## src/rtl/adc_pkg.sv

```systemverilog
`default_nettype none
// ---------------------------------------------------------------------------
// adc_pkg -- shared parameter defaults and FSM state encoding.  Rev 1.0
// ---------------------------------------------------------------------------
package adc_pkg;

  localparam int ADC_BITS_DEFAULT   = 10;
  localparam int FIFO_DEPTH_DEFAULT = 8;

  typedef logic [1:0] state_t;

  localparam state_t IDLE    = 2'd0;
  localparam state_t CONVERT = 2'd1;
  localparam state_t CAPTURE = 2'd2;

endpackage
`default_nettype wire

```

## src/rtl/adc_sample_fifo.sv

```systemverilog
`default_nettype none
// ---------------------------------------------------------------------------
// adc_sample_fifo -- first-word-fall-through sample buffer.  Rev 1.0
// ---------------------------------------------------------------------------
module adc_sample_fifo
  import adc_pkg::*;
#(
  parameter int DATA_BITS = ADC_BITS_DEFAULT,
  parameter int DEPTH     = FIFO_DEPTH_DEFAULT
) (
  input  logic                    clk,
  input  logic                    reset_n,
  input  logic                    push,
  input  logic [DATA_BITS-1:0]    push_data,
  input  logic                    pop,
  output logic [DATA_BITS-1:0]    pop_data,
  output logic                    full,
  output logic                    empty,
  output logic [$clog2(DEPTH):0]  count
);

  localparam int AW = $clog2(DEPTH);

  logic [DATA_BITS-1:0] mem [DEPTH];
  logic [AW-1:0]        wr_ptr;
  logic [AW-1:0]        rd_ptr;
  logic                 do_push;
  logic                 do_pop;

  assign full     = (count == (AW+1)'(DEPTH));
  assign empty    = (count == '0);
  assign do_pop   = pop & ~empty;
  // A pop in the same cycle frees the slot, so a full buffer still accepts.
  assign do_push  = push & (~full | do_pop);
  assign pop_data = mem[rd_ptr];

  always_ff @(posedge clk) begin
    if (do_push) mem[wr_ptr] <= push_data;
  end

  always_ff @(posedge clk or negedge reset_n) begin
    if (!reset_n) begin
      wr_ptr <= '0;
      rd_ptr <= '0;
      count  <= '0;
    end else begin
      if (do_push) wr_ptr <= wr_ptr + 1'b1;
      if (do_pop)  rd_ptr <= rd_ptr + 1'b1;
      case ({do_push, do_pop})
        2'b10:   count <= count + 1'b1;
        2'b01:   count <= count - 1'b1;
        default: count <= count;
      endcase
    end
  end

endmodule
`default_nettype wire

```

## src/rtl/adc_capture.sv

```systemverilog
`default_nettype none
// ---------------------------------------------------------------------------
// adc_capture -- conversion sequencer, sample buffer and sticky overflow.  Rev 1.0
// ---------------------------------------------------------------------------
module adc_capture
  import adc_pkg::*;
#(
  parameter int ADC_BITS   = ADC_BITS_DEFAULT,
  parameter int FIFO_DEPTH = FIFO_DEPTH_DEFAULT
) (
  input  logic                         clk,
  input  logic                         reset_n,
  input  logic                         start,
  input  logic                         continuous,
  output logic                         adc_enable,
  input  logic [ADC_BITS-1:0]          adc_code,
  output logic [ADC_BITS-1:0]          m_data,
  output logic                         m_valid,
  input  logic                         m_ready,
  output logic                         busy,
  output logic [$clog2(FIFO_DEPTH):0]  count,
  output logic                         overflow,
  input  logic                         clear_ovf
);

  localparam int            BW       = $clog2(ADC_BITS + 1);
  localparam logic [BW-1:0] BIT_LAST = BW'(ADC_BITS - 1);

  state_t        state;
  state_t        state_next;
  logic [BW-1:0] bit_cnt;
  logic          enable_next;
  logic          push;
  logic          pop;
  logic          fifo_full;
  logic          fifo_empty;
  logic          drop;

  always_ff @(posedge clk or negedge reset_n) begin
    if (!reset_n) state <= IDLE;
    else          state <= state_next;
  end

  always_comb begin
    state_next = state;
    case (state)
      IDLE:    if (start || continuous) state_next = CONVERT;
      CONVERT: if (bit_cnt == BIT_LAST) state_next = CAPTURE;
      CAPTURE: state_next = continuous ? CONVERT : IDLE;
      default: state_next = IDLE;
    endcase
  end

  always_comb begin
    enable_next = (state_next == CONVERT);
    push        = (state == CAPTURE);
    busy        = (state != IDLE);
  end

  // adc_enable is registered from the next state so it lines up with CONVERT glitch-free.
  always_ff @(posedge clk or negedge reset_n) begin
    if (!reset_n) begin
      bit_cnt    <= '0;
      adc_enable <= 1'b0;
    end else begin
      bit_cnt    <= (state == CONVERT && bit_cnt != BIT_LAST) ? bit_cnt + 1'b1 : '0;
      adc_enable <= enable_next;
    end
  end

  assign m_valid = ~fifo_empty;
  assign pop     = m_valid & m_ready;
  assign drop    = push & fifo_full & ~pop;

  always_ff @(posedge clk or negedge reset_n) begin
    if (!reset_n)       overflow <= 1'b0;
    else if (drop)      overflow <= 1'b1;
    else if (clear_ovf) overflow <= 1'b0;
  end

  adc_sample_fifo #(
    .DATA_BITS (ADC_BITS),
    .DEPTH     (FIFO_DEPTH)
  ) u_fifo (
    .clk       (clk),
    .reset_n   (reset_n),
    .push      (push),
    .push_data (adc_code),
    .pop       (pop),
    .pop_data  (m_data),
    .full      (fifo_full),
    .empty     (fifo_empty),
    .count     (count)
  );

endmodule
`default_nettype wire

```

## config.mk

```make
export PLATFORM = ihp-sg13g2
export DESIGN_NAME = adc_capture
export DESIGN_NICKNAME = d
export VERILOG_FILES = /design/src/rtl/adc_pkg.sv /design/src/rtl/adc_sample_fifo.sv /design/src/rtl/adc_capture.sv
export SDC_FILE = /design/constraint.sdc
export NUM_CORES = 1
export LEC_CHECK = 0
export BUFFER_PORTS_ARGS = -buffer_cell sg13g2_buf_2
export CELL_PAD_IN_SITES_DETAIL_PLACEMENT = 1
export CELL_PAD_IN_SITES_GLOBAL_PLACEMENT = 2
export CORE_UTILIZATION = 45
export CTS_CLUSTER_DIAMETER = 150
export DETAILED_ROUTE_END_ITERATION = 10
export PLACE_DENSITY_LB_ADDON = 0.1
export SYNTH_ARGS = -nofsm -noshare
export SYNTH_HDL_FRONTEND = slang
export SYNTH_SLANG_ARGS = --single-unit
```

## constraint.sdc

```tcl
create_clock -name clk -period 1.6 [get_ports clk]
set_clock_uncertainty 0.05 [all_clocks]
set_input_delay 0.32 -clock clk [delete_from_list [all_inputs] [get_ports clk]]
set_output_delay 0.32 -clock clk [all_outputs]
set_load 0.01 [all_outputs]
```

==> results of run 1 <==
-- metal layers --
layer / global-route usage / up-vias / routed length [microns] / share of wire
Metal2: 0.165 / 1219 / 7440 / 0.54
Metal1: - / 1451 / - / -
Metal4: 0 / 0 / 113 / 0.0083
Metal3: 0.101 / 22 / 6110 / 0.45
Metal5: 0 / - / 0 / 0
-- Yosys cell counts (3+ instances only) --
cell type  number
a21oi_1         4
buf_1           6
buf_2           3
buf_4          13
buf_8          13
dfrbpq_1       97
inv_1           6
mux2_1         90
mux4_1         20
nand2_1         5
nand2b_1        5
nand3_1         5
nand4_1         6
nor2_1          7
nor3_1          7
o21ai_1         6
xnor2_1         7
-- cells in the final DEF (no fill, tap or decap), types with 5 or more instances in the layout --
cell type  synthesis  routed
nand2_1            5       5
tiehi              1      80
nand2b_1           5       5
nand3_1            5       5
mux2_1            90      90
buf_1              6      17
o21ai_1            6       6
mux4_1            20      20
buf_8             13      20
xnor2_1            7       7
nand4_1            6       6
nor3_1             7       7
buf_2              3      41
nor2_1             7       7
dfrbpq_1          97      94
inv_1              6      21
-- registers in the layout, indices dropped and copies added, names as in the netlist --
name and count:
bit_cnt 4, overflow 1, state 2, u_fifo.count 4
u_fifo.mem 80, u_fifo.rd_ptr 3, u_fifo.wr_ptr 3
-- metrics by stage --
| step | std cells | util | cell area (sq um) | TNS (ns) | hold WS, ns |
|---|---|---|---|---|---|
| 4_1_cts | 464 | 0.515 | 9630 | 0 | 0.0751 |
| 2_1_floorplan | 404 | - | 9140 | 0 | 0.230 |
| 5_1_grt | 464 | 0.516 | 9630 | -0.0653 | 0.0698 |
| 6_report | 464 | 0.516 | 9630 | 0 | 0.0936 |
| 3_3_place_gp | 431 | 0.489 | 9140 | 0 | 0.232 |
| 3_5_place_dp | 431 | 0.489 | 9140 | 0 | 0.235 |
-- final timing paths --
path	from	to	slack (ns)	cells after the start
min in group asynchronous	reset_n	u_fifo.count[3]	0.14	1
setup / recovery	u_fifo.rd_ptr[0]	m_data[8]	0.06	4
hold reg to reg	overflow	overflow	0.24	2
max in group asynchronous	reset_n	u_fifo.wr_ptr[1]	1.10	2
setup reg to reg	u_fifo.count[2]	u_fifo.mem[7][4]	0.18	6
hold / removal	continuous	state[0]	0.09	3
-- power by group --
group,total [mW],switching (mW),internal [mW]
clock network,1.41,0.626,0.784
logic,1.40,0.468,0.930
registers,3.87,0.197,3.67
total,6.68,1.29,5.38
-- logic make-up (layout without fill, tap and decap cells) --
kind of cell | after synthesis | in the layout | share of synthesized area
AND/OR/NAND/NOR | 54 | 54 | 0.0627
other | 1 | 80 | 0.000847
AO/OA/AOI/OAI | 12 | 12 | 0.0131
flip-flops | 97 | 97 | 0.554
XOR/XNOR | 8 | 8 | 0.0135
multiplexers | 110 | 110 | 0.279
buffers and inverters | 43 | 103 | 0.0760
-- cell type report --
cell class              count  area (sq um)  share of cell area
inverters                   7          39.9             0.00414
multi-input cells         184          3160               0.328
tie cells                  80           581              0.0603
clock buffers              17           392              0.0407
clock inverters            15          81.6             0.00848
flip-flops and latches     97          4760               0.494
repair buffers             64           619              0.0642
-- worst max-delay path, cell delays in order (launching register included) --
cell	delay [ns]
dfrbpq_2	0.23
buf_8	0.12
mux4_1	0.24
mux2_1	0.14
buf_2	0.09
-- repair_timing --
| item | CTS | global route |
|---|---|---|
| endpoints found under the setup margin | 10 | 6 |
| gates resized for setup | 3 | 1 |
| hold buffers | 0 | 0 |
| setup buffers | 1 | 0 |
==> flow_summary.json, run 1 <==
{
  "status": "finished, violations left",
  "violations": "fanout limit",
  "cp_data_arrival_time_ns": 1.17,
  "cts.sinks": 97,
  "power_mw": 6.68,
  "peakVddDrop_mv": 7.01,
  "netlist_instances": 325,
  "n_tap_cell": 0,
  "pwr_density_cell_nw_per_um2": 693,
  "drc": 0,
  "grt_pass1_vias": 3032,
  "fillers": 1142,
  "grt_pass1_wl_microns": 21300,
  "maxCapViolCount": 0,
  "avgSynthCellArea_sq_um": 26.4,
  "synthTopCellsByArea": "dfrbpq_1 55%, mux2_1 19%, mux4_1 8.9%",
  "dieArea_sq_um": 29900,
  "antenna_found_initial": 0,
  "wl_per_cell_microns": 29.4,
  "drv_fanout": 1,
  "cts_buffer_depth": 2,
  "fin_nets": 467,
  "hold_path_class": "input pin to flip-flop",
  "rows": 36,
  "routed_wl_microns": 13700,
  "drt_iter0_drc": 76,
  "numCtsBuffers": 17,
  "ios": 34,
  "critPathKind": "flip-flop to primary output",
  "min_period_over_period": 0.963,
  "drtAntennaViolNets": 0,
  "ys_seq_elements": 97,
  "htreeDepth": 4,
  "fin_ws_ns": 0.0597,
  "area_growth_pct": 12.4,
  "synth_area_sq_um": 8570,
  "routabilityCongestion": 0.476,
  "tightestPinTransition_ns": 0.307,
  "die_w_microns": 173,
  "cp-start-kind": "flip-flop",
  "fmax_mhz": 649,
  "slew_headroom": 0.878,
  "via_per_inst": 5.80,
  "start_util": 0.459,
  "seq_area_frac_synth": 0.554,
  "vias": 2692,
  "grt.total_usage": 0.0646,
  "coreArea_sq_um": 18700,
  "min_period_ns": 1.54,
  "dp_hpwl_microns": 10000,
  "die_h_microns": 173,
  "tritoncts": "built",
  "synth-main-ff-cell": "dfrbpq_1",
  "synth_top_cell_by_area": "dfrbpq_1",
  "clock_latency_ns": 0.34,
  "root_buffer": "buf_4",
  "pre_cts_ws_ns": 0.0721,
  "synth.top_cell.area_share": 0.554,
  "cp_max_fo": 8,
  "synth.distinct_cells": 33,
  "drive_above_1_share": 0.164,
  "numPortBuffers": 33,
  "diodes": 0,
  "slew_viol_final": 0,
  "ys_warn_count": 1,
  "rsz0062_at_grt": "yes",
  "worstPathRequired_ns": 1.23,
  "hold_viol_final": 0,
  "grt_max_degree": 17,
  "grt-ovfl-total": 0,
  "leakage_nw": 582,
  "drt_pass1_iterations": 4,
  "path_clk_slew_ns": 0.04,
  "setup_viol": 0,
  "endpoint_kind": "primary output"
}
Power figures use the tool's default switching activity.
==> run 2: changes to the inputs <==
- SETUP_SLACK_MARGIN: default -> 0.2
==> flow_summary.json, run 2 (same netlist as run 1, synthesis figures left out) <==
{
  "endpoint_kind": "primary output",
  "via_per_inst": 5.76,
  "min_period_over_period": 0.961,
  "ios": 34,
  "cpMaxStageDelayCell": "dfrbpq_2",
  "setup_viol": 0,
  "fmax_mhz": 651,
  "start_util": 0.459,
  "drc": 0,
  "routed_wl_microns": 13800,
  "slew_viol_final": 0,
  "cp-start-kind": "flip-flop",
  "fin_nets": 475,
  "slew_headroom": 0.920,
  "utilization": 0.523,
  "hold_path_class": "input pin to flip-flop",
  "pre_cts_ws_ns": 0.0721,
  "tritoncts": "built",
  "pwr_density_cell_nw_per_um2": 693,
  "status": "finished, violations left",
  "wl_metal3_microns": 6120,
  "cts.sinks": 97,
  "final_common_cell": "dfrbpq_1",
  "dr_wl_metal4_microns": 160,
  "grt_pass1_vias": 3040,
  "peakVddDrop_mv": 7.02,
  "routabilityCongestion": 0.476,
  "numPortBuffers": 33,
  "n_tap_cell": 0,
  "violations": "fanout limit",
  "rows": 36,
  "critPathKind": "flip-flop to primary output",
  "dp_hpwl_microns": 10000,
  "regMostFlops": "u_fifo.mem",
  "crit_chain": "buf_1 > buf_8 > mux4_1 > mux2_1 > buf_2",
  "path_clk_slew_ns": 0.04,
  "grt_pass1_wl_microns": 21500,
  "antenna_found_initial": 0,
  "hold_viol_final": 0,
  "drv_fanout": 1,
  "cp_max_fo": 4,
  "grt_max_degree": 17,
  "drtAntennaViolNets": 0,
  "cts_buffer_depth": 2,
  "drt_pass1_iterations": 4,
  "post-place-cells": 431,
  "wl_per_cell_microns": 29.2,
  "fin_ws_ns": 0.0629,
  "min_period_ns": 1.54,
  "tightestPinTransition_ns": 0.200,
  "layout_common_cells": "93 x dfrbpq_1, 90 x mux2_1, 80 x tiehi",
  "clock_latency_ns": 0.35,
  "die_w_microns": 173,
  "maxCapViolCount": 0,
  "area_growth_pct": 14.0,
  "cp_slowest_stage_delay_ns": 0.22,
  "root_buffer": "buf_4",
  "worstPathRequired_ns": 1.23,
  "grt-ovfl-total": 0,
  "htreeDepth": 4,
  "largest_reg_flops": 80,
  "drt_iter0_drc": 95,
  "dieArea_sq_um": 29900,
  "reg_top3": "u_fifo.mem: 80 flops, bit_cnt: 4 flops, u_fifo.count: 4 flops",
  "cp_data_arrival_time_ns": 1.17,
  "vias": 2721,
  "drive_above_1_share": 0.176,
  "finalNonFillerCells": 472,
  "coreArea_sq_um": 18700,
  "wl_metal2_microns": 7510,
  "numCtsBuffers": 17,
  "die_h_microns": 173,
  "diodes": 0,
  "grt.total_usage": 0.0649,
  "rsz0062_at_grt": "yes",
  "power_mw": 6.77,
  "leakage_nw": 575
}
[run 2: path summary, 6_finish.rpt]
path	from	end	slack (ns)	cells past startpoint
max	u_fifo.rd_ptr[0]	m_data[9]	0.06	5
min	continuous	state[0]	0.09	3
max reg2reg	state[0]	u_fifo.mem[1][2]	0.29	5
min reg2reg	overflow	overflow	0.24	2
max in group asynchronous	reset_n	u_fifo.wr_ptr[1]	1.10	2
min in group asynchronous	reset_n	u_fifo.count[2]	0.13	1
[run 2: cell type report]
class                      count  area (sq um)
clock inverter                15          81.6
clock buffer                  17           392
sequential                    97          4760
inverter                       7          39.9
timing repair buffer          72           738
fill                        1141          8910
multi-input combinational    184          3180
tie                           80           581
[run 2: what timing repair did]
item,CTS,global route
gates resized for setup,8,2
hold buffers,0,0
pin swaps,1,2
endpoints found under the setup margin,15,22
endpoints found under the hold margin,0,0
setup buffers,7,2
[run 2: power breakdown]
| group | internal (mW) | switching (mW) |
|---|---|---|
| clock network | 0.784 | 0.629 |
| logic | 1.01 | 0.498 |
| registers | 3.67 | 0.181 |
| total | 5.46 | 1.31 |
[run 2: per-layer routing]
| layer | track usage | vias to the layer above | part of all wire |
|---|---|---|---|
| Metal5 | 0 | - | 0 |
| Metal2 | 0.167 | 1234 | 0.54 |
| Metal4 | 0 | 0 | 0.012 |
| Metal1 | - | 1465 | - |
| Metal3 | 0.100 | 22 | 0.44 |
[run 2: worst max-delay path: cells and delay by family (launching register included)]
kind                   cells  cell delay [ns]
buffers and inverters      3             0.27
DFF                        1             0.22
muxes                      2             0.33
[run 2: stage by stage]
stage | area, sq um | hold WS [ns] | setup TNS (ns)
floorplan | 9140 | 0.230 | 0
global placement | 9140 | 0.232 | 0
detailed placement | 9140 | 0.235 | 0
CTS | 9740 | 0.0751 | 0
global route | 9770 | 0.0698 | -0.0719
finish | 9770 | 0.0924 | 0
==> run 3: changes to the inputs <==
- SYNTH_HIERARCHICAL: default -> 1
==> flow_summary.json, run 3 <==
{
  "status": "finished, violations left",
  "violations": "fanout limit",
  "slew_headroom": 0.926,
  "cp_slowest_stage_delay_ns": 0.25,
  "cp_max_fo": 7,
  "hold_slack_ns": 0.127,
  "vias": 2805,
  "coreArea_sq_um": 18000,
  "avgSynthCellArea_sq_um": 26.4,
  "fmax_mhz": 649,
  "postCtsHoldBufs": 0,
  "rrSetupSlack_ns": 0.28,
  "hold_path_class": "input pin to flip-flop",
  "wl_per_cell_microns": 28.4,
  "synth.top_cell.area_share": 0.565,
  "antenna_found_initial": 0,
  "seq_power_share": 0.552,
  "min_period_over_period": 0.962,
  "drv_fanout": 1,
  "cts_buffer_depth": 2,
  "switching_share": 0.209,
  "reg_top3": "u_fifo/mem: 80 flops, bit_cnt: 4 flops, u_fifo/count: 4 flops",
  "synth_area_sq_um": 8410,
  "area_growth_pct": 18.1,
  "ios": 34,
  "pre_cts_ws_ns": 0.00751,
  "diodes": 0,
  "synth-main-ff-cell": "dfrbpq_1",
  "synth_top_cell_by_area": "dfrbpq_1",
  "grt_pass1_wl_microns": 21700,
  "grt-ovfl-total": 0,
  "htreeDepth": 4,
  "netlist_instances": 319,
  "rows": 35,
  "seq_area_frac_synth": 0.565,
  "p_comb_frac": 0.245,
  "drt_pass1_iterations": 4,
  "die_w_microns": 172,
  "cpMaxStageDelayCell": "dfrbpq_2",
  "routabilityCongestion": 0.473,
  "clock_latency_ns": 0.33,
  "clkPwrFrac": 0.203,
  "grt_max_degree": 17,
  "synth.distinct_cells": 30,
  "largest_reg_flops": 80,
  "worstPathRequired_ns": 1.23,
  "min_period_ns": 1.54,
  "maxCapViolCount": 0,
  "cp-start-kind": "flip-flop",
  "critPathKind": "flip-flop to primary output",
  "peakVddDrop_mv": 7.98,
  "drt_iter0_drc": 93,
  "drtAntennaViolNets": 0,
  "crit_family": "multiplexers",
  "rsz0062_at_grt": "yes",
  "regMostFlops": "u_fifo/mem",
  "root_buffer": "buf_4",
  "slew_viol_final": 0,
  "n_tap_cell": 0,
  "ys_warn_count": 4,
  "tightestPinTransition_ns": 0.185,
  "netlist_top_cells_count": "97 x dfrbpq_1, 94 x mux2_1, 20 x mux4_1",
  "cp_data_arrival_time_ns": 1.17,
  "dp_hpwl_microns": 10200,
  "fillers": 1080,
  "leakage_nw": 529,
  "p_switching_mw": 1.45,
  "path_clk_slew_ns": 0.04,
  "utilization": 0.551,
  "ys_seq_elements": 97,
  "numPortBuffers": 33,
  "grt_pass1_vias": 3136,
  "routed_wl_microns": 13800,
  "drc": 0,
  "dieArea_sq_um": 29500,
  "via_per_inst": 5.76,
  "internal_power_mw": 5.48,
  "setup_viol": 0,
  "fin_nets": 490,
  "tritoncts": "built",
  "start_util": 0.466,
  "hold_viol_final": 0,
  "fin_ws_ns": 0.0601,
  "finalSetupTns_ns": 0,
  "cts.sinks": 97,
  "grt.total_usage": 0.0666,
  "crit_chain": "buf_8 > mux4_1 > mux2_1 > buf_2",
  "drive_above_1_share": 0.172,
  "synth_most_common_cell": "dfrbpq_1",
  "layout_common_cells": "94 x dfrbpq_1, 94 x mux2_1, 80 x tiehi",
  "die_h_microns": 172,
  "endpoint_kind": "primary output",
  "synthTopCellsByArea": "dfrbpq_1 57%, mux2_1 20%, mux4_1 9.1%",
  "numCtsBuffers": 17,
  "pwr_density_cell_nw_per_um2": 698,
  "crit_buf_inv": 2
}
==> run 3: layout make-up <==
type                            instances  area, sq um  area share
Multi-Input combinational cell        196         3310       0.333
Tie cell                               80          581      0.0585
Clock inverter                         15         81.6     0.00822
Sequential cell                        97         4760       0.479
Inverter                                4         27.2     0.00274
Timing Repair Buffer                   78          786      0.0791
Clock buffer                           17          392      0.0395
==> run 3: worst reg2reg max path, stage delays in order (launching register included) <==
cell,delay (ns)
dfrbpq_2,0.21
nor4_2,0.17
nor2b_2,0.08
inv_4,0.04
nand3_1,0.09
buf_2,0.14
nand4_1,0.05
buf_2,0.11
buf_8,0.11
mux2_1,0.16
==> run 3: cells by family (layout without fill, tap and decap cells) <==
family                 Yosys count  count (layout)  synth area share
XOR/XNOR                         9               9            0.0155
flip-flops                      97              97             0.565
AO/OA/AOI/OAI                   14              14            0.0162
buffers and inverters           25             114            0.0423
multiplexers                   114             114             0.294
AND/OR/NAND/NOR                 59              59            0.0663
other                            1              80          0.000863
==> run 3: through the flow <==
stage,power [mW],instances,cell area [sq um]
final,6.93,487,9930
after detailed placement,5.48,449,9270
after global routing,7.24,487,9930
after global placement,5.46,449,9270
after floorplan,5.09,398,8990
after CTS,6.98,483,9840
==> run 3: timing repair <==
action	CTS	global route
cloned	0	0
setup buffers	2	4
pin swaps	3	1
setup endpoints to repair	78	54
resized for setup	20	13
==> run 3: worst paths after layout <==
path,cells after the start,end,start
max,4,m_data[6],u_fifo/rd_ptr[0]
min reg2reg,2,overflow,overflow
max in group asynchronous,2,u_fifo/count[0],reset_n
min,3,overflow,clear_ovf
min in group asynchronous,1,bit_cnt[2],reset_n
max reg2reg,9,u_fifo/mem[6][6],u_fifo/count[1]
==> run 3: power by group through the flow <==
stage	Clock [mW]	Sequential [mW]	Combinational (mW)
floorplan	0	3.79	1.30
global placement	0	3.84	1.61
detailed placement	0	3.85	1.64
CTS	1.46	3.83	1.69
global route	1.55	3.86	1.83
finish	1.41	3.83	1.70
==> run 3: layer usage <==
metal | global-route usage | share of wire | routed length (microns) | up-vias
Metal5 | 0 | 0 | 0 | -
Metal3 | 0.107 | 0.44 | 6070 | 29
Metal4 | 0.00154 | 0.012 | 164 | 0
Metal2 | 0.164 | 0.55 | 7580 | 1271
Metal1 | - | - | - | 1505
